`config.mk`:
```
export PLATFORM = asap7
export DESIGN_NAME = npu_output_interface
export DESIGN_NICKNAME = d
export VERILOG_FILES = /design/src/rtl/npu_output_interface.sv
export SDC_FILE = /design/constraint.sdc
export NUM_CORES = 1
export LEC_CHECK = 0
export BUFFER_PORTS_ARGS = -buffer_cell BUFx2_ASAP7_75t_R
export CAP_MARGIN = 20
export CORE_MARGIN = 1
export CORE_UTILIZATION = 55
export CORNER = BC
export DETAILED_ROUTE_END_ITERATION = 10
export GPL_ROUTABILITY_DRIVEN = 0
export GPL_TIMING_DRIVEN = 0
export PLACE_DENSITY = 0.74
export SLEW_MARGIN = 20
export SYNTH_ARGS = -nofsm -noshare
export SYNTH_HDL_FRONTEND = slang
export SYNTH_SLANG_ARGS = --single-unit
```
`constraint.sdc`:
```
# times in ps, capacitances in fF
create_clock -name CLK -period 790 [get_ports CLK]
set_clock_uncertainty 15 [all_clocks]
set_input_delay 79 -clock CLK [delete_from_list [all_inputs] [get_ports CLK]]
set_output_delay 79 -clock CLK [all_outputs]
set_load 2 [all_outputs]
```
`src/rtl/npu_output_interface.sv`:
```
// NPU output interface: converts 16-bit results to 32-bit words (sign/zero/shift/pack) into a host-drained FIFO.
// Optional macro NPU_OUTPUT_SATURATE_EN clamps shift-mode results to the signed 32-bit range instead of wrapping.
module npu_output_interface #(
  parameter int DEPTH  = 16,
  parameter int ADDR_W = 4
) (
  input  logic              CLK,
  input  logic              RST,
  input  logic              npu_rst,
  input  logic              npu_output_fifo_write_en,
  input  logic [15:0]       npu_output_interface_data_in,
  input  logic              npu_output_flush,
  input  logic              npu_output_format_write_en,
  input  logic [15:0]       npu_output_interface_conf_data,
  input  logic              npu_output_fifo_read_en,
  output logic [31:0]       npu_output_data,
  output logic              npu_output_fifo_empty,
  output logic              npu_output_fifo_full,
  output logic [ADDR_W:0]   npu_output_fifo_count,
  output logic              npu_output_overflow
);

  typedef enum logic [1:0] {MODE_SEXT, MODE_ZEXT, MODE_SHIFT, MODE_PACK} mode_e;
  typedef enum logic {ST_IDLE, ST_HALF} pack_state_e;

  mode_e             mode_q;
  logic [4:0]        shift_q;
  pack_state_e       pack_q, pack_d;
  logic [15:0]       low_q, low_d;
  logic [ADDR_W-1:0] wr_ptr_q, rd_ptr_q;
  logic [ADDR_W:0]   count_q, count_d;
  logic [31:0]       data_q;
  logic              overflow_q;
  logic [31:0]       mem [DEPTH];

  logic              push_req, push_acc, rd_acc, full, empty;
  logic [31:0]       push_word, shift_word;
  logic [15:0]       din;
  logic              unused_conf;

  assign din         = npu_output_interface_data_in;
  assign unused_conf = ^npu_output_interface_conf_data[15:7];
  assign full        = (count_q == (ADDR_W+1)'(DEPTH));
  assign empty       = (count_q == '0);

`ifdef NPU_OUTPUT_SATURATE_EN
  // 16-bit input shifted by up to 31 fits a 48-bit signed value; overflow if bits [47:31] disagree.
  logic [47:0] shifted;
  always_comb begin
    shifted = {{32{din[15]}}, din} << shift_q;
    if (shifted[47:31] != {17{shifted[47]}})
      shift_word = shifted[47] ? 32'h8000_0000 : 32'h7FFF_FFFF;
    else
      shift_word = shifted[31:0];
  end
`else
  always_comb shift_word = {{16{din[15]}}, din} << shift_q;
`endif

  // NOTE: every always_comb output gets a default first so no path infers a latch.
  always_comb begin
    push_req  = 1'b0;
    push_word = '0;
    pack_d    = pack_q;
    low_d     = low_q;
    case (mode_q)
      MODE_SEXT: begin
        push_req  = npu_output_fifo_write_en;
        push_word = {{16{din[15]}}, din};
      end
      MODE_ZEXT: begin
        push_req  = npu_output_fifo_write_en;
        push_word = {16'h0, din};
      end
      MODE_SHIFT: begin
        push_req  = npu_output_fifo_write_en;
        push_word = shift_word;
      end
      MODE_PACK: begin
        if (npu_output_fifo_write_en) begin
          if (pack_q == ST_IDLE) begin
            low_d  = din;
            pack_d = ST_HALF;
          end else begin
            push_req  = 1'b1;
            push_word = {din, low_q};
            pack_d    = ST_IDLE;
          end
        end else if (npu_output_flush && pack_q == ST_HALF) begin
          push_req  = 1'b1;
          push_word = {16'h0, low_q};
          pack_d    = ST_IDLE;
        end
      end
      default: ;
    endcase
    // A format reload abandons any half-assembled pack word.
    if (npu_output_format_write_en) pack_d = ST_IDLE;
  end

  // A push into a full FIFO is dropped even if a read frees a slot on the same edge.
  assign push_acc = push_req && !full;
  assign rd_acc   = npu_output_fifo_read_en && !empty;
  assign count_d  = count_q + (ADDR_W+1)'(push_acc) - (ADDR_W+1)'(rd_acc);

  // NOTE: non-blocking assignments for all state so every register samples pre-edge values.
  always_ff @(posedge CLK or posedge RST) begin
    if (RST) begin
      mode_q     <= MODE_SEXT;
      shift_q    <= '0;
      pack_q     <= ST_IDLE;
      low_q      <= '0;
      wr_ptr_q   <= '0;
      rd_ptr_q   <= '0;
      count_q    <= '0;
      data_q     <= '0;
      overflow_q <= 1'b0;
    end else if (npu_rst) begin
      pack_q     <= ST_IDLE;
      low_q      <= '0;
      wr_ptr_q   <= '0;
      rd_ptr_q   <= '0;
      count_q    <= '0;
      data_q     <= '0;
      overflow_q <= 1'b0;
    end else begin
      if (npu_output_format_write_en) begin
        mode_q  <= mode_e'(npu_output_interface_conf_data[1:0]);
        shift_q <= npu_output_interface_conf_data[6:2];
      end
      pack_q  <= pack_d;
      low_q   <= low_d;
      count_q <= count_d;
      if (push_acc) wr_ptr_q <= wr_ptr_q + 1'b1;
      if (rd_acc) begin
        rd_ptr_q <= rd_ptr_q + 1'b1;
        data_q   <= mem[rd_ptr_q];
      end
      if (push_req && full) overflow_q <= 1'b1;
    end
  end

  // NOTE: storage is deliberately not reset; pointers and count define which entries are valid.
  always_ff @(posedge CLK) begin
    if (push_acc) mem[wr_ptr_q] <= push_word;
  end

  assign npu_output_data       = data_q;
  assign npu_output_fifo_empty = empty;
  assign npu_output_fifo_full  = full;
  assign npu_output_fifo_count = count_q;
  assign npu_output_overflow   = overflow_q;

endmodule
```
`asap7_excerpts/config.mk`:
```
# Excerpt of asap7/config.mk
# A value set with ?= is a default, which the design's own settings replace.
export DONT_USE_CELLS          = *x1p*_ASAP7* *xp*_ASAP7*
export DONT_USE_CELLS          += SDF* ICG*
export IO_PLACER_H             ?= M4
export IO_PLACER_V             ?= M5
export MIN_ROUTING_LAYER       ?= M2
export MIN_CLK_ROUTING_LAYER   ?= M4
export MAX_ROUTING_LAYER       ?= M7
```
`asap7_excerpts/tech.lef`:
```
# Excerpt of asap7/lef/asap7_tech_1x_201209.lef
LAYER M2
  TYPE ROUTING ;
  DIRECTION HORIZONTAL ;
  WIDTH 0.018 ;
  PITCH 0.045 0.036 ;
END M2
LAYER M3
  TYPE ROUTING ;
  DIRECTION VERTICAL ;
  PITCH 0.036 ;
  WIDTH 0.018 ;
END M3
LAYER M4
  TYPE ROUTING ;
  DIRECTION HORIZONTAL ;
  PITCH 0.048 ;
  WIDTH 0.024 ;
END M4
LAYER M5
  TYPE ROUTING ;
  DIRECTION VERTICAL ;
  PITCH 0.048 ;
  WIDTH 0.024 ;
END M5
LAYER M6
  TYPE ROUTING ;
  DIRECTION HORIZONTAL ;
  PITCH 0.064 ;
  WIDTH 0.032 ;
END M6
LAYER M7
  TYPE ROUTING ;
  DIRECTION VERTICAL ;
  PITCH 0.064 ;
  WIDTH 0.032 ;
  TYPE ROUTING ;
  DIRECTION VERTICAL ;
END M7
# Excerpt of asap7/lef/asap7sc7p5t_28_R_1x_220121a.lef
SITE asap7sc7p5t
  CLASS CORE ;
  SIZE 0.054 BY 0.270 ;
END asap7sc7p5t
```
`asap7_excerpts/setRC.tcl`:
```
# Excerpt of asap7/setRC.tcl
# Resistance in kohm and capacitance in fF, per um of wire. Final timing uses extracted values instead.
set_layer_rc -layer M2 -resistance 4.62311E-02 -capacitance 1.84542E-01
set_layer_rc -layer M3 -resistance 3.63251E-02 -capacitance 1.53955E-01
set_layer_rc -layer M4 -resistance 2.03083E-02 -capacitance 1.89434E-01
set_layer_rc -layer M5 -resistance 1.93005E-02 -capacitance 1.71593E-01
set_layer_rc -layer M6 -resistance 1.18619E-02 -capacitance 1.76146E-01
set_layer_rc -layer M7 -resistance 1.25311E-02 -capacitance 1.47030E-01
set_wire_rc -signal -resistance 3.23151E-02 -capacitance 1.73323E-01
set_wire_rc -clock -resistance 5.13971E-02 -capacitance 1.44549E-01
```
`asap7_excerpts/cells.lib`:
```
/* Excerpt of the cell library that the flow read, with its values unchanged. It holds, for a
   selection of cell families, the type with the most instances after synthesis of the first run. It
   also covers part of the worst setup path after synthesis of the first run. Delay tables are given
   for some arcs of that path, cut to the rows and columns near its slews and loads. Of an arc's
   conditions, only those that set its delay on the path are kept. The other tables are samples, cut
   to their first index points. All files have the units and conditions of the first. Other cells,
   attributes and tables are omitted. */
/* asap7/lib/NLDM/asap7sc7p5t_AO_RVT_FF_nldm_211120.lib.gz */
library (asap7sc7p5t_AO_RVT_FF_nldm_211120) {
  delay_model : table_lookup;
  capacitive_load_unit (1,ff);
  leakage_power_unit : "1pW";
  time_unit : "1ps";
  voltage_unit : "1V";
  input_threshold_pct_fall : 50;
  input_threshold_pct_rise : 50;
  nom_temperature : 0;
  nom_voltage : 0.77;
  output_threshold_pct_fall : 50;
  output_threshold_pct_rise : 50;
  slew_lower_threshold_pct_fall : 10;
  slew_lower_threshold_pct_rise : 10;
  slew_upper_threshold_pct_fall : 90;
  slew_upper_threshold_pct_rise : 90;
  operating_conditions (PVT_0P77V_0C) {
    process : 1;
    temperature : 0;
    voltage : 0.77;
  }
  lu_table_template (delay_template_7x7_x1) {
    variable_1 : input_net_transition;
    variable_2 : total_output_net_capacitance;
  }
  cell (AO21x1_ASAP7_75t_R) {
    area : 0.08748;
    pin (Y) {
      direction : output;
      function : "(A1 * A2) + (B)";
      timing () {
        related_pin : "A1";
        timing_sense : positive_unate;
        timing_type : combinational;
        cell_rise (delay_template_7x7_x1) {
          index_1 ("5, 10");
          index_2 ("2.88, 5.76, 11.52");
          values ( \
            "18.6417, 26.3407, 41.4758", \
            "19.5162, 27.1924, 42.3259" \
          );
        }
      }
    }
    pin (A1) {
      direction : input;
      capacitance : 0.620008;
    }
    pin (A2) {
      direction : input;
      capacitance : 0.634173;
    }
    pin (B) {
      direction : input;
      capacitance : 0.634463;
    }
  }
}
/* asap7/lib/NLDM/asap7sc7p5t_INVBUF_RVT_FF_nldm_220122.lib.gz */
library (asap7sc7p5t_INVBUF_RVT_FF_nldm_211120) {
  lu_table_template (delay_template_7x7_x1) {
    variable_1 : input_net_transition;
    variable_2 : total_output_net_capacitance;
  }
  cell (BUFx6f_ASAP7_75t_R) {
    area : 0.1458;
    pin (Y) {
      direction : output;
      function : "A";
      timing () {
        related_pin : "A";
        timing_sense : positive_unate;
        timing_type : combinational;
        cell_rise (delay_template_7x7_x1) {
          index_1 ("10, 20");
          index_2 ("5.76, 11.52");
          values ( \
            "14.4453, 17.3573", \
            "17.0001, 19.9247" \
          );
        }
      }
    }
    pin (A) {
      direction : input;
      capacitance : 1.33316;
    }
  }
  cell (INVx1_ASAP7_75t_R) {
    area : 0.04374;
    leakage_power () {
      value : 32.6162;
    }
    pin (Y) {
      direction : output;
      function : "!A";
    }
    pin (A) {
      direction : input;
      capacitance : 0.683716;
    }
  }
}
/* asap7/lib/NLDM/asap7sc7p5t_OA_RVT_FF_nldm_211120.lib.gz */
library (asap7sc7p5t_OA_RVT_FF_nldm_211120) {
  cell (OA21x2_ASAP7_75t_R) {
    area : 0.10206;
    leakage_power () {
      value : 118.393;
    }
    pin (Y) {
      direction : output;
      function : "(A1 * B) + (A2 * B)";
    }
    pin (A1) {
      direction : input;
      capacitance : 0.618357;
    }
    pin (A2) {
      direction : input;
      capacitance : 0.64849;
    }
    pin (B) {
      direction : input;
      capacitance : 0.636321;
    }
  }
}
/* asap7/lib/NLDM/asap7sc7p5t_SIMPLE_RVT_FF_nldm_211120.lib.gz */
library (asap7sc7p5t_SIMPLE_RVT_FF_nldm_250407) {
  lu_table_template (delay_template_7x7) {
    variable_1 : input_net_transition;
    variable_2 : total_output_net_capacitance;
  }
  cell (AND3x1_ASAP7_75t_R) {
    area : 0.08748;
    pin (Y) {
      direction : output;
      function : "(A * B * C)";
      timing () {
        related_pin : "B";
        timing_sense : positive_unate;
        timing_type : combinational;
        cell_rise (delay_template_7x7) {
          index_1 ("20, 40, 80");
          index_2 ("0.72, 1.44, 2.88");
          values ( \
            "19.5793, 22.1907, 26.653", \
            "22.2795, 24.9614, 29.5257", \
            "26.2325, 28.9676, 33.5729" \
          );
        }
      }
    }
    pin (A) {
      direction : input;
      capacitance : 0.653322;
    }
    pin (B) {
      direction : input;
      capacitance : 0.612447;
    }
    pin (C) {
      direction : input;
      capacitance : 0.645417;
    }
  }
  cell (FAx1_ASAP7_75t_R) {
    area : 0.20412;
    pin (CON) {
      direction : output;
      function : "(!A * !B) + (!A * !CI) + (!B * !CI)";
      timing () {
        related_pin : "B";
        timing_sense : negative_unate;
        timing_type : combinational;
        when : "(!A * CI)";
        cell_rise (delay_template_7x7) {
          index_1 ("5, 10, 20");
          index_2 ("1.44, 2.88");
          values ( \
            "18.8182, 26.2972", \
            "20.2073, 27.7432", \
            "23.1567, 30.7468" \
          );
        }
      }
    }
    pin (SN) {
      direction : output;
      function : "(A * B * !CI) + (A * !B * CI) + (!A * B * CI) + (!A * !B * !CI)";
    }
    pin (A) {
      direction : input;
      capacitance : 2.04328;
    }
    pin (B) {
      direction : input;
      capacitance : 2.24198;
    }
    pin (CI) {
      direction : input;
      capacitance : 1.65129;
    }
  }
  cell (NAND2x1_ASAP7_75t_R) {
    area : 0.08748;
    cell_leakage_power : 73.0228;
    leakage_power () {
      value : 73.0228;
    }
    pin (Y) {
      direction : output;
      function : "(!A) + (!B)";
    }
    pin (A) {
      direction : input;
      capacitance : 1.07898;
    }
    pin (B) {
      direction : input;
      capacitance : 1.08055;
    }
  }
  cell (XNOR2x2_ASAP7_75t_R) {
    area : 0.16038;
    pin (Y) {
      direction : output;
      function : "(A * B) + (!A * !B)";
      timing () {
        related_pin : "B";
        timing_sense : negative_unate;
        timing_type : combinational;
        when : "!A";
        cell_fall (delay_template_7x7) {
          index_1 ("40, 80");
          index_2 ("1.44, 2.88, 5.76");
          values ( \
            "30.3133, 32.8804, 37.1038", \
            "34.0129, 36.5606, 40.8017" \
          );
        }
      }
    }
    pin (A) {
      direction : input;
      capacitance : 1.08224;
    }
    pin (B) {
      direction : input;
      capacitance : 1.01434;
    }
  }
}
/* asap7/lib/NLDM/asap7sc7p5t_SEQ_RVT_FF_nldm_220123.lib */
library (asap7sc7p5t_SEQ_RVT_FF_nldm_220123) {
  power_lut_template (passive_power_template_7x1) {
    variable_1 : input_transition_time;
  }
  cell (DFFHQNx1_ASAP7_75t_R) {
    area : 0.2916;
    leakage_power () {
      value : 150.698;
    }
    pin (QN) {
      direction : output;
      function : "IQN";
    }
    pin (CLK) {
      direction : input;
      capacitance : 0.52201;
      internal_power () {
        when : "(!D * !QN)";
        fall_power (passive_power_template_7x1) {
          index_1 ("5, 10");
          values ( \
            "0.729938, 0.724046" \
          );
        }
      }
    }
    pin (D) {
      direction : input;
      capacitance : 0.62135;
    }
    ff (IQN,IQNN) {
      clocked_on : "CLK";
      next_state : "!D";
    }
  }
}
```
# Word level (Yosys, flattened, before mapping)
# Memories as Yosys holds them, arrays and structs flattened.
# Cells that the tools add are included.
# totals
elab_cells,69
out_inout_bits,40
regBits,70
inputBits,39
mem_count,1
mem_bits_rw,512
# classes
n_reduce_logical,19
shifts,1
mux,29
n_addsub,4
n_bitwise,1
eq_ne,5
# memory_table
name,words,word_bits,read_ports,rd_ports_with_merged_regs,write_ports,line,text
mem,16,32,1,0,1,34,logic [31:0] mem [DEPTH];
# ops
operator,n
32-bit 2-to-1 mux,4
32-bit one-hot mux with 4 select lines,1
16-bit 2-to-1 mux,5
32-bit by 5-bit left shift with 32-bit output,1
4-bit 2-to-1 mux,4
1-bit 2-to-1 mux,13
2-bit nonzero test,5
4-bit by 1-bit adder with 4-bit output (second input constant),2
5-bit by 1-bit adder with 5-bit output,1
5-bit equality test (second input constant),1
5-bit logical NOT,1
5-bit 2-to-1 mux,1
5-bit by 1-bit subtractor with 5-bit output,1
2-bit equality test (second input constant),2
1-bit logical AND,4
2-bit AND reduction,2
4-bit nonzero test,1
3-bit AND reduction,1
3-bit nonzero test,1
3-bit OR reduction,1
2-bit by 1-bit equality test with 1-bit output (second input constant),1
1-bit logical NOT,2
2-bit logical NOT,1
2-bit != test (second input constant),1
other kinds (2),2

# Logic depth before layout (Yosys ltp)
# Gate-level depths: netlist of the first run.
# depth
depth_word,8
depth_mapped,13
depth_no_buf,10

# Worst setup path after synthesis of the first run
# No wires, ideal clock.
# synth_timing
path_type,input to register
startpoint,input port npu_output_flush
endpoint,"register count_q[2], in the netlist npu_output_fifo_count[2]"
path_slack_ps,473.9
arrival_ps,286.5
stages,10
n_path_buf,2
required_time_ps,760.4
setup_ps,14.6
path_cell_list,AO21x1 AND3x1 BUFx3 BUFx6f XOR2x2 NOR2x1 FAx1 XNOR2x2 XNOR2x2 AND2x2
# synth_via
elab_chain_cells,8
# synth_rtl
element,line,text
"start, declared",12,"input logic npu_output_flush,"
1-bit logical AND,89,end else if (npu_output_flush && pack_q == ST_HALF) begin
1-bit 2-to-1 mux,89,
1-bit 2-to-1 mux,80,if (npu_output_fifo_write_en) begin
1-bit one-hot mux with 2 select lines,66,case (mode_q)
1-bit logical AND,102,assign push_acc = push_req && !full;
5-bit by 1-bit adder with 5-bit output,104,assign count_d = count_q + (ADDR_W+1)'(push_acc) - (ADDR_W+1)'(rd_acc);
5-bit by 1-bit subtractor with 5-bit output,104,
5-bit 2-to-1 mux,118,end else if (npu_rst) begin
"end signal, assigned",133,count_q <= count_d;
"end, declared",31,"logic [ADDR_W:0] count_q, count_d;"
# Every way passes these cells.
# A chain may end at the register's enable or synchronous reset.

# Final worst setup path of the first run
# layout_timing
startpoint,"register count_q[1], in the netlist npu_output_fifo_count[1]"
endpoint,output port npu_output_fifo_full
# layout_via
elab_chain_cells,1
# layout_rtl
element,line,text
5-bit equality test,43,assign full = (count_q == (ADDR_W+1)'(DEPTH));
"end, declared",18,"output logic npu_output_fifo_full,"
# Every way passes these cells.

# The excerpt's cells in the synthesized netlist of the first run
# synth_cells_by_type
cell,n,total_area_um2
NAND2x1,599,52.401
DFFHQNx1,512,149.299
OA21x2,381,38.885
INVx1,346,15.134
AO21x1,113,9.885
AND3x1,52,4.549
XNOR2x2,8,1.283
BUFx6f,6,0.875
FAx1,1,0.204
types not in the excerpt (36),1376,158.572
all cells,3394,431.087

# Cell delays on the worst setup path before layout of the first run
# No wires, ideal clock.
# synth_launch
path_type,input to register
input_arrival_ps,79.0
# synth_arcs
cell,arc,edge_in_out,in_slew_ps,fanout,output_load_fF,arc_delay_ps
AO21x1,A1 -> Y,rise -> rise,0.0,6,4.55,22.2
AND3x1,B -> Y,rise -> rise,29.9,1,0.69,20.8
BUFx3,A -> Y,rise -> rise,9.4,10,6.95,18.6
BUFx6f,A -> Y,rise -> rise,17.0,10,6.78,16.7
XOR2x2,B -> Y,rise -> rise,10.4,2,2.12,26.7
NOR2x1,B -> Y,rise -> fall,11.1,1,2.24,11.3
FAx1,B -> CON,fall -> rise,19.5,3,2.33,27.7
XNOR2x2,B -> Y,rise -> fall,45.1,1,0.92,29.9
XNOR2x2,B -> Y,fall -> rise,7.9,1,0.58,19.8
AND2x2,B -> Y,rise -> rise,7.0,1,0.62,13.7
# synth_path_end
arrival_ps,286.5
required_time_ps,760.4
path_slack_ps,473.9

==> implementation parameters, run 1 <==
Parameter                              Value

Pwr
  Static leakage power    317.7 nW
  Fraction of power consumed by the clock network    20.8%
  Sw Ratio    a little over a third
  Switching Power    1.452 mW
  Cell-internal power    roughly 2.7 mW
  Highest ir drop seen on vdd    4512 uV
  Logic gate share of total power    between 40% and 50%
  Sequential Power Share    38.1%
  Total power divided by cell area    ~9000 mW/mm^2

Finish
  Synthesis-to-finish area growth    7.251%
  Fillers    4044
  Final antenna diode count    0
  Post-layout net count    about 3.6k
  Leading cell type in the layout, fill and taps excluded    NAND2x1
  Layout cell share with drive strength beyond 1    37.24%
  Final Instance Area    462.3 um^2
  Commonest cells after routing, fill and taps aside    599 x NAND2x1, 512 x DFFHQNx1, 381 x OA21x2

STA
  Max Fclk    2847 MHz
  Fin crit share    44.47%
  Final count of negative-setup-slack endpoints    0
  Final number of hold-violating endpoints    0
  Slew at the pin with the worst max-slew slack    125.8 ps
  Unrepaired setup endpoints after global routing    false
  Setup_tns    0 ps
  Worst max-slew margin expressed relative to the limit    60.70%
  Minimum period implied by the final worst setup slack    351.3 ps
  Final Slew Violations    0

Logic synthesis
  Primary FF master, synth    DFFHQNx1
  Number of flip-flops and latches in the synthesized netlist    about 580
  Async SR Flop Fraction    12.03%
  Sequential element share of the synthesized area    40.79%
  Syn avg cell area    roughly 0.13 um^2
  Gate count after technology mapping    approximately 3.4k
  Count of synthesis-stage warnings from yosys    1
  Distinct cells, synth    between 40 and 50
  Cell area after synthesis    431.1 um^2

Global routing
  All-Layer GR Usage    around 17%
  First-pass GRT wire length    18410 um
  Gr ovfl total    0
  Via count of the first global-routing pass    between 20k and 30k
  Pin count of the biggest net entering global routing    28

Status
  Status    finished, final reports clean

Route
  Wire length the detailed router placed on M2    4234 um
  Number of design rule violations left after detail routing    0
  Vias per cell    8.775
  Routed length on M3    6378 um
  Total wirelength of the detailed-routed design    13200 um
  Detailed-routing iteration count for the pre-antenna-repair pass    6
  Total number of vias    33.93k
  Wire length on M4    2260 um
  DRC violation total after the first TritonRoute iteration    881
  Antenna-violating nets left    0
  Average wire length per cell after detail routing    3.414 um

Floorplanning
  Top-Level Pins    79
  Area of the die    899.8 um^2
  Height of the chip    30.00 um
  Starting utilization of the core area    between 50% and 60%
  Area of the core region    between 700 and 800 um^2
  Width of the die    about 30 um
  Std cell rows    103

CTS
  Number of buffers inserted during clock tree synthesis    31
  Clock slew at reported path FFs    17 ps
  Post-CTS Setup Bufs    0
  Sink Count    582
  Count of H-tree levels built during CTS    1
  CTS tree    built
  Bufs on Longest Clock Path    3
  Resized cells post-CTS    0
  Clock network latency to the later pin of the worst-skew pair    84 ps
  Master cell of the clock root buffer    BUFx8

Job
  Maximum Capacitance Violations    0

Worst setup path
  Element type at the critical path start    flop
  Path type of the worst setup path    reg2out
  Startpoint of the most critical register-to-register path    mode_q[0]
  Cell type of the slowest stage on the worst timing path    DFFASRHQNx1
  Maximum fanout count along the critical path    10
  Terminus of the critical flop-to-flop path    npu_output_fifo_count[2]
  Cell chain of the critical path    AND4x1 > NAND2x2 > INVx2 > BUFx3 > BUFx2
  Flop-to-flop setup slack    450 ps
  Delay of the slowest critical-path stage    about 60 ps
  CP required    slightly below 700 ps
  Worst endpoint data arrival time    257 ps
  Endpoint type of the worst setup path    primary output
  Cell count of the worst reg-to-reg path    11

Hold path
  Worst hold path endpoint    pack_q
  Critical hold path startpoint    npu_output_format_write_en
  Worst min-delay path class    in2reg
  WHS Path Cells    3

Place
  Count of buffers from port buffering    65
  HPWL after detailed placement    9933 um
  Placed inst area    447.0 um^2
[final cells by class]
type,instances,area [um^2],share of cell area [%]
buffer,310,24.14,5.222
tie,70,3.062,0.6622
inverter,348,15.27,3.302
timing repair buffer,88,6.911,1.495
clock buffer,43,11.77,2.545
multi-input combinational,2153,215.8,46.68
tap,258,7.523,1.627
clock inverter,15,2.027,0.4383
sequential,582,175.8,38.03
[metrics by stage]
stage,total power [mW],instances,worst slack [ps],hold slack (ps),util [%]
after floorplan,2.972,3463,473.9,19.29,-
after global placement,3.263,3786,444.6,20.18,57.49
after detailed placement,3.279,3788,443.2,20.22,57.58
after CTS,4.102,3867,442.0,1.151,59.55
after global routing,4.212,3867,432.8,2.404,59.55
final,4.148,3867,438.7,2.723,59.55
[logic make-up after synthesis]
logic type | count (synthesis) | synth area share, %
flops | 582 | 40.79
fa+ha+maj | 1 | 0.04735
xor+xnor | 9 | 0.3348
simple gates | 1102 | 22.80
buf+inv | 658 | 9.139
compound gates | 1041 | 26.88
other cells | 1 | 0.01015
[flip-flops by register name, indices dropped and copies added (netlist names)]
name and count:
low_q 16, mem 512, mode_q 2, npu_output_data 32, npu_output_fifo_count 5, npu_output_overflow 1
pack_q 1, rd_ptr_q 4, shift_q 5, wr_ptr_q 4
[Yosys cell counts (all sizes together), types with 4 or more instances]
| cell type | instances | area share (%) |
|---|---|---|
| NAND2 | 600 | 12 |
| BUF | 310 | 5.6 |
| INV | 348 | 3.5 |
| AND3 | 52 | 1.1 |
| AOI22 | 18 | 0.61 |
| AOI221 | 8 | 0.38 |
| NOR3 | 8 | 0.30 |
| AO221 | 11 | 0.37 |
| DFFHQN | 512 | 35 |
| OA211 | 285 | 7.7 |
| AO22 | 21 | 0.64 |
| OA21 | 381 | 9.0 |
| OR2 | 20 | 0.41 |
| AOI21 | 156 | 4.2 |
| OR3 | 154 | 3.1 |
| AO32 | 19 | 0.51 |
| AND5 | 11 | 0.30 |
| AND2 | 171 | 3.5 |
| OA31 | 4 | 0.20 |
| OR4 | 15 | 0.36 |
| NOR2 | 46 | 0.95 |
| AO222 | 4 | 0.16 |
| AO21 | 114 | 2.3 |
| AND4 | 13 | 0.31 |
| OR5 | 10 | 0.27 |
| OAI21 | 9 | 0.24 |
| XNOR2 | 8 | 0.30 |
| DFFASRHQN | 70 | 6.2 |
[power groups by stage]
stage                     logic (mW)  clock network (mW)  registers [mW]
after floorplan                 1.37                   0            1.60
after global placement          1.65                   0            1.62
after detailed placement        1.66                   0            1.62
after CTS                       1.67               0.853            1.58
after global routing            1.74               0.884            1.59
final                           1.71               0.863            1.58
[worst max-delay path by stage]
stage | start | endpoint | cells after the start
floorplan | npu_output_flush | npu_output_fifo_count[2] | 10
global placement | npu_output_fifo_write_en | npu_output_fifo_count[2] | 11
detailed placement | npu_output_fifo_write_en | npu_output_fifo_count[2] | 11
CTS | npu_output_fifo_count[1] | npu_output_fifo_full | 5
global route | npu_output_fifo_count[1] | npu_output_fifo_full | 5
finish | npu_output_fifo_count[1] | npu_output_fifo_full | 5
[what timing repair did]
item / CTS / global route
hold buffers: 21 / 0
endpoints found under the hold margin: 28 / 0
endpoints found under the setup margin: 0 / 0
[layer usage]
layer | GRT usage (%) | vias up | part of all wire, %
M1 | - | 11670 | -
M2 | 38.13 | 18630 | 32
M3 | 35.64 | 3295 | 48
M4 | 6.868 | 327 | 17
M5 | 2.659 | 12 | 2.4
M6 | 0 | 0 | 0.11
M7 | 0 | - | 0
[worst max-delay path: cells and delay by family, from the launching register on]
family,cells,cell delay (ps)
flops,1,60
buf+inv,3,60
simple gates,2,47
Power figures use the tool's default switching activity.
==> inputs of run 2 (changes only) <==
Clock period 790 ps to 330 ps, I/O delays scaled along.
==> implementation parameters, run 2 (synthesis gave the netlist of run 1 again) <==
Parameter                              Value

Status
  Status    finished, final reports clean

Finish
  Synthesis-to-finish area growth    9.081%
  Share of the core filled with cells    60.57% (+1.0 points)
  Final Instance Area    470.2 um^2 (+1.7%)
  Leading cell type in the layout, fill and taps excluded    NAND2x1
  Number of standard cells in the layout, taps in and fillers out    3973 (+2.7%)
  Post-layout net count    3730 (+2.9%)
  Commonest cells after routing, fill and taps aside    598 x NAND2x1, 512 x DFFHQNx1, 447 x BUFx2
  Largest register FFs    512 (unchanged)
  Layout cell share with drive strength beyond 1    39.08% (+1.8 points)
  Register name with the most flops    mem
  Final antenna diode count    0 (unchanged)

Worst setup path
  Path type of the worst setup path    reg2reg
  Delay of the slowest critical-path stage    51 ps (-9 ps)
  Endpoint type of the worst setup path    flop
  Crit path top cell by count    XNOR2x2
  Flop-to-flop setup slack    11 ps (-440 ps)
  Startpoint of the most critical register-to-register path    mode_q[0]
  Maximum fanout count along the critical path    10 (unchanged)
  Worst endpoint data arrival time    369 ps (+111 ps)
  Cell type of the slowest stage on the worst timing path    DFFASRHQNx1
  Worst path top cell family by delay    XOR/XNOR gates
  Cell count of the worst reg-to-reg path    11 (unchanged)
  Terminus of the critical flop-to-flop path    npu_output_fifo_count[2]
  CP required    379 ps (-317 ps)
  Element type at the critical path start    flop
  Cell chain of the critical path    NOR2x2 > AO21x2 > AND3x1 > BUFx3 > BUFx6f > XOR2x2 > NOR2x1 > FAx1 > XNOR2x2 > XNOR2x2 > AND2x2
  Buffers & Inverters on Critical Path    2 (-1)

Floorplanning
  Area of the die    899.8 um^2 (unchanged)
  Width of the die    30.00 um (unchanged)
  Starting utilization of the core area    55.52% (unchanged)
  Std cell rows    103 (unchanged)
  Area of the core region    776.4 um^2 (unchanged)
  Top-Level Pins    79 (unchanged)
  Height of the chip    30.00 um (unchanged)

Route
  Antenna-violating nets left    0 (unchanged)
  Total wirelength of the detailed-routed design    13410 um (+1.6%)
  Average wire length per cell after detail routing    3.376 um (-1.1%)
  Vias per cell    8.663 (-1.3%)
  Detailed-routing iteration count for the pre-antenna-repair pass    6 (unchanged)
  DRC violation total after the first TritonRoute iteration    845 (-4.1%)
  Number of design rule violations left after detail routing    0 (unchanged)
  Total number of vias    34.42k (+1.4%)

STA
  Tightest hold margin    4.617 ps (+1.894 ps)
  Final count of negative-setup-slack endpoints    0 (unchanged)
  Final critical-path setup slack    10.69 ps (-428.0 ps)
  Max Fclk    3132 MHz
  Worst max-slew margin expressed relative to the limit    60.38% (-0.32 points)
  Final number of hold-violating endpoints    0 (unchanged)
  Fin crit share    96.76%
  Slew at the pin with the worst max-slew slack    126.8 ps (+1.012 ps)
  Final Slew Violations    0 (unchanged)
  Unrepaired setup endpoints after global routing    false
  Minimum period implied by the final worst setup slack    319.3 ps

Place
  Total instance count after detailed placement    3788 (unchanged)
  Count of buffers from port buffering    65 (unchanged)
  Worst setup slack before clock tree synthesis    -3.684 ps (-446.9 ps)
  HPWL after detailed placement    9933 um (unchanged)
  Placed inst area    447.0 um^2 (unchanged)

Job
  Maximum Capacitance Violations    0 (unchanged)

Global routing
  Via count of the first global-routing pass    29.54k (+2.4%)
  Gr ovfl total    0 (unchanged)
  First-pass GRT wire length    18700 um (+1.6%)
  All-Layer GR Usage    17.35% (+0.26 points)
  Pin count of the biggest net entering global routing    28 (unchanged)

CTS
  Count of H-tree levels built during CTS    1 (unchanged)
  Master cell of the clock root buffer    BUFx8
  Bufs on Longest Clock Path    3 (unchanged)
  Number of buffers inserted during clock tree synthesis    31 (unchanged)
  CTS tree    built
  Clock network latency to the later pin of the worst-skew pair    83 ps (about the same)
  Sink Count    582 (unchanged)
  Clock slew at reported path FFs    16 ps (about the same)

Hold path
  WHS Path Cells    6 (+3)
  Worst hold path endpoint    shift_q[2]
  Worst min-delay path class    in2reg
  Critical hold path startpoint    npu_output_format_write_en

Pwr
  Highest ir drop seen on vdd    10850 uV (+140%)
  Static leakage power    323.0 nW (+1.7%)
  Total power divided by cell area    21210 mW/mm^2 (+140%)
-- run 2: through the flow --
step | power, mW | TNS [ps]
2_1_floorplan | 7.115 | 0
3_3_place_gp | 7.810 | -1.687
3_5_place_dp | 7.850 | -3.714
4_1_cts | 9.852 | 0
5_1_grt | 10.13 | 0
6_report | 9.975 | 0
-- run 2: how the worst max path moves through the flow --
stage                                  start  cells after the start  slack [ps]                       end
floorplan                          mode_q[0]                     11          14  npu_output_fifo_count[2]
global placement                   mode_q[0]                     11          -2  npu_output_fifo_count[2]
detailed placement                 mode_q[0]                     11          -4  npu_output_fifo_count[2]
CTS                 npu_output_fifo_count[1]                     11           6  npu_output_fifo_count[2]
global route                       mode_q[1]                      9         0.2               mem[10][31]
finish                             mode_q[0]                     11          11  npu_output_fifo_count[2]
-- run 2: cell type report --
| type | instances | area, um^2 |
|---|---|---|
| plain buffers | 310 | 24.14 |
| clock buffers | 43 | 11.77 |
| clock inverters | 15 | 2.027 |
| fillers | 3984 | 306.2 |
| inverters | 348 | 15.27 |
| multi-input cells | 2153 | 215.9 |
| flip-flops and latches | 582 | 175.8 |
| well taps | 258 | 7.523 |
| tie cells | 70 | 3.062 |
| repair buffers | 194 | 14.73 |
-- run 2: worst min-delay path: stages --
cell,delay (ps)
BUFx2,10
BUFx2,12
BUFx2,19
AO21x1,17
OA21x2,11
BUFx2,12
-- run 2: power breakdown --
part / leakage, nW / switching [mW] / internal [mW]
clock: 12.8 / 1.02 / 1.05
sequential: 76.1 / 0.337 / 3.44
combinational: 234 / 2.13 / 2.00
-- run 2: timing repair --
action	in CTS	in global routing
setup endpoints to repair	2	2
pin swaps	0	1
hold buffers	121	0
gates resized for setup	1	1
endpoints found under the hold margin	175	0
setup buffers	2	4
-- run 2: routing by layer --
| layer | GRT usage [%] | wire [um] | vias to the layer above |
|---|---|---|---|
| M1 | - | - | 11880 |
| M2 | 38.26 | 4242 | 18810 |
| M3 | 36.27 | 6484 | 3336 |
| M4 | 7.009 | 2282 | 382 |
| M5 | 3.043 | 387 | 14 |
| M6 | 0 | 13 | 2 |
| M7 | 0 | 1 | - |
==> inputs of run 3 (changes only) <==
Settings changed: BUFFER_PORTS_ARGS -buffer_cell BUFx2_ASAP7_75t_R to -buffer_cell BUFx4_ASAP7_75t_R, CORE_UTILIZATION 55 to 50, PLACE_DENSITY 0.74 to 0.68.
==> implementation parameters, run 3 (synthesis gave the netlist of run 1 again) <==
Parameter                              Value

Status
  Status    finished, final reports clean

Finish
  Largest register FFs    512 (unchanged)
  Post-layout net count    3726 (-0.11%)
  Synthesis-to-finish area growth    9.609%
  Leading cell type in the layout, fill and taps excluded    NAND2x1
  Final antenna diode count    0 (unchanged)
  Register name with the most flops    mem
  Final Instance Area    472.5 um^2 (+0.48%)
  Commonest cells after routing, fill and taps aside    598 x NAND2x1, 512 x DFFHQNx1, 381 x OA21x2
  Layout cell share with drive strength beyond 1    39.00% (-0.082 points)

Route
  Average wire length per cell after detail routing    3.475 um (+2.9%)
  Total wirelength of the detailed-routed design    13830 um (+3.1%)
  Antenna-violating nets left    0 (unchanged)
  Total number of vias    33.83k (-1.7%)
  Detailed-routing iteration count for the pre-antenna-repair pass    4 (-2)
  DRC violation total after the first TritonRoute iteration    790 (-6.5%)
  Number of design rule violations left after detail routing    0 (unchanged)
  Vias per cell    8.499 (-1.9%)

Pwr
  Highest ir drop seen on vdd    8590 uV (-21%)
  Static leakage power    325.4 nW (+0.76%)
  Total power divided by cell area    21320 mW/mm^2 (+0.49%)
  Total power    10.07 mW (+0.98%)

Global routing
  Pin count of the biggest net entering global routing    29 (+3.6%)
  First-pass GRT wire length    18980 um (+1.5%)
  Gr ovfl total    0 (unchanged)
  Via count of the first global-routing pass    27.85k (-5.7%)
  All-Layer GR Usage    16.21% (-1.1 points)

Floorplanning
  Width of the die    31.36 um (+4.6%)
  Top-Level Pins    79 (unchanged)
  Std cell rows    108 (+4.9%)
  Area of the die    983.6 um^2 (+9.3%)
  Area of the core region    855.0 um^2 (+10%)
  Height of the chip    31.36 um (+4.6%)
  Starting utilization of the core area    50.42% (-5.1 points)

Worst setup path
  Element type at the critical path start    flop
  Delay of the slowest critical-path stage    50 ps (about the same)
  Cell chain of the critical path    BUFx3 > INVx1 > AND3x1 > BUFx3 > OA21x2 > OR2x2 > AOI221x1 > BUFx6f > AOI21x1
  Crit path top cell by count    BUFx3
  Worst endpoint data arrival time    378 ps (+9 ps)
  Endpoint type of the worst setup path    flop
  Maximum fanout count along the critical path    10 (unchanged)
  Cell type of the slowest stage on the worst timing path    DFFASRHQNx1
  Path type of the worst setup path    reg2reg
  CP required    379 ps (about the same)

STA
  Final count of negative-setup-slack endpoints    0 (unchanged)
  Fin crit share    99.60% (+2.8 points)
  Tightest hold margin    6.234 ps (+1.617 ps)
  Final Slew Violations    0 (unchanged)
  Minimum period implied by the final worst setup slack    328.7 ps (+9.369 ps)
  Unrepaired setup endpoints after global routing    false
  Final number of hold-violating endpoints    0 (unchanged)
  Slew at the pin with the worst max-slew slack    139.8 ps (+12.99 ps)
  Worst max-slew margin expressed relative to the limit    56.32% (-4.1 points)
  Max Fclk    3042 MHz (-2.9%)

CTS
  Sink Count    582 (unchanged)
  Clock slew at reported path FFs    15 ps (about the same)
  Count of H-tree levels built during CTS    1 (unchanged)
  Master cell of the clock root buffer    BUFx8
  Bufs on Longest Clock Path    3 (unchanged)
  Clock network latency to the later pin of the worst-skew pair    82 ps (-2 ps)
  CTS tree    built
  Number of buffers inserted during clock tree synthesis    30 (-3.2%)

Place
  Placed inst area    449.6 um^2 (+0.57%)
  HPWL after detailed placement    10080 um (+1.5%)
  Count of buffers from port buffering    65 (unchanged)

Job
  Maximum Capacitance Violations    0 (unchanged)

Hold path
  Worst min-delay path class    in2reg
run 3: changes by cell type in the layout (fill, tap and decap cells not counted):
cell          change
INVx8             -1
INVx5             -4
CKINVDCx5p33      -1
BUFx4f            +3
INVx6             +1
BUFx12            +4
BUFx8             -2
BUFx2            -67
INVx3             -4
BUFx12f           +1
BUFx4            +65
run 3: final cells by class:
type / count / area, um^2
fill: 4714 / 382.5
sequential: 582 / 175.8
timing repair buffer: 191 / 16.59
tap: 271 / 7.902
clock inverter: 6 / 0.9769
clock buffer: 50 / 12.85
buffer: 310 / 24.14
tie: 70 / 3.062
multi-input combinational: 2153 / 215.9
inverter: 348 / 15.27
run 3: stage by stage:
stage | setup slack, ps | std cells | TNS, ps | utilization (%)
5_1_grt | 0.2650 | 3981 | 0 | 55.26
3_3_place_gp | -7.209 | 3799 | -9.843 | 52.47
4_1_cts | 3.452 | 3977 | 0 | 55.21
2_1_floorplan | 14.09 | 3463 | 0 | -
3_5_place_dp | -7.957 | 3802 | -11.98 | 52.58
6_report | 1.321 | 3981 | 0 | 55.26
run 3: worst paths after layout:
check	startpoint	endpoint	slack, ps	cells past startpoint
setup / recovery	mode_q[1]	mem[6][31]	1	9
setup reg to reg	mode_q[1]	mem[6][31]	1	9
min in group asynchronous	RST	npu_output_fifo_count[0]	14	8
hold / removal	npu_output_format_write_en	pack_q	6	7
hold reg to reg	mem[11][23]	mem[11][23]	21	1
max in group asynchronous	RST	npu_output_data[13]	202	10
run 3: routing by layer:
metal  global-route usage (%)  part of all wire [%]  wire [um]  vias up
M1                          -                     -          -    11870
M2                      38.23                    35       4872    18840
M3                      32.39                    47       6488     2871
M4                      6.147                    16       2152      244
M5                      2.371                   2.3        314        6
M6                          0                 0.043          6        0
M7                          0                     0          0        -
run 3: what timing repair did:
item,in CTS,in global routing
pin swaps,1,2
resized for setup,1,1
endpoints found under the hold margin,152,0
hold buffers,117,0
setup endpoints to repair,2,3
setup buffers,2,4
run 3: power breakdown:
group          switching, mW  internal, mW
Combinational           2.15          2.05
Clock                  0.993          1.11
Sequential             0.332          3.44
Total                   3.47          6.60
run 3: worst max-delay path, delay by kind of cell, from the launching register on:
family | cells | cell delay (ps)
buffers and inverters | 4 | 110
DFF | 1 | 50
AOI/OAI and AO/OA | 3 | 76
and+or+nand+nor | 2 | 44
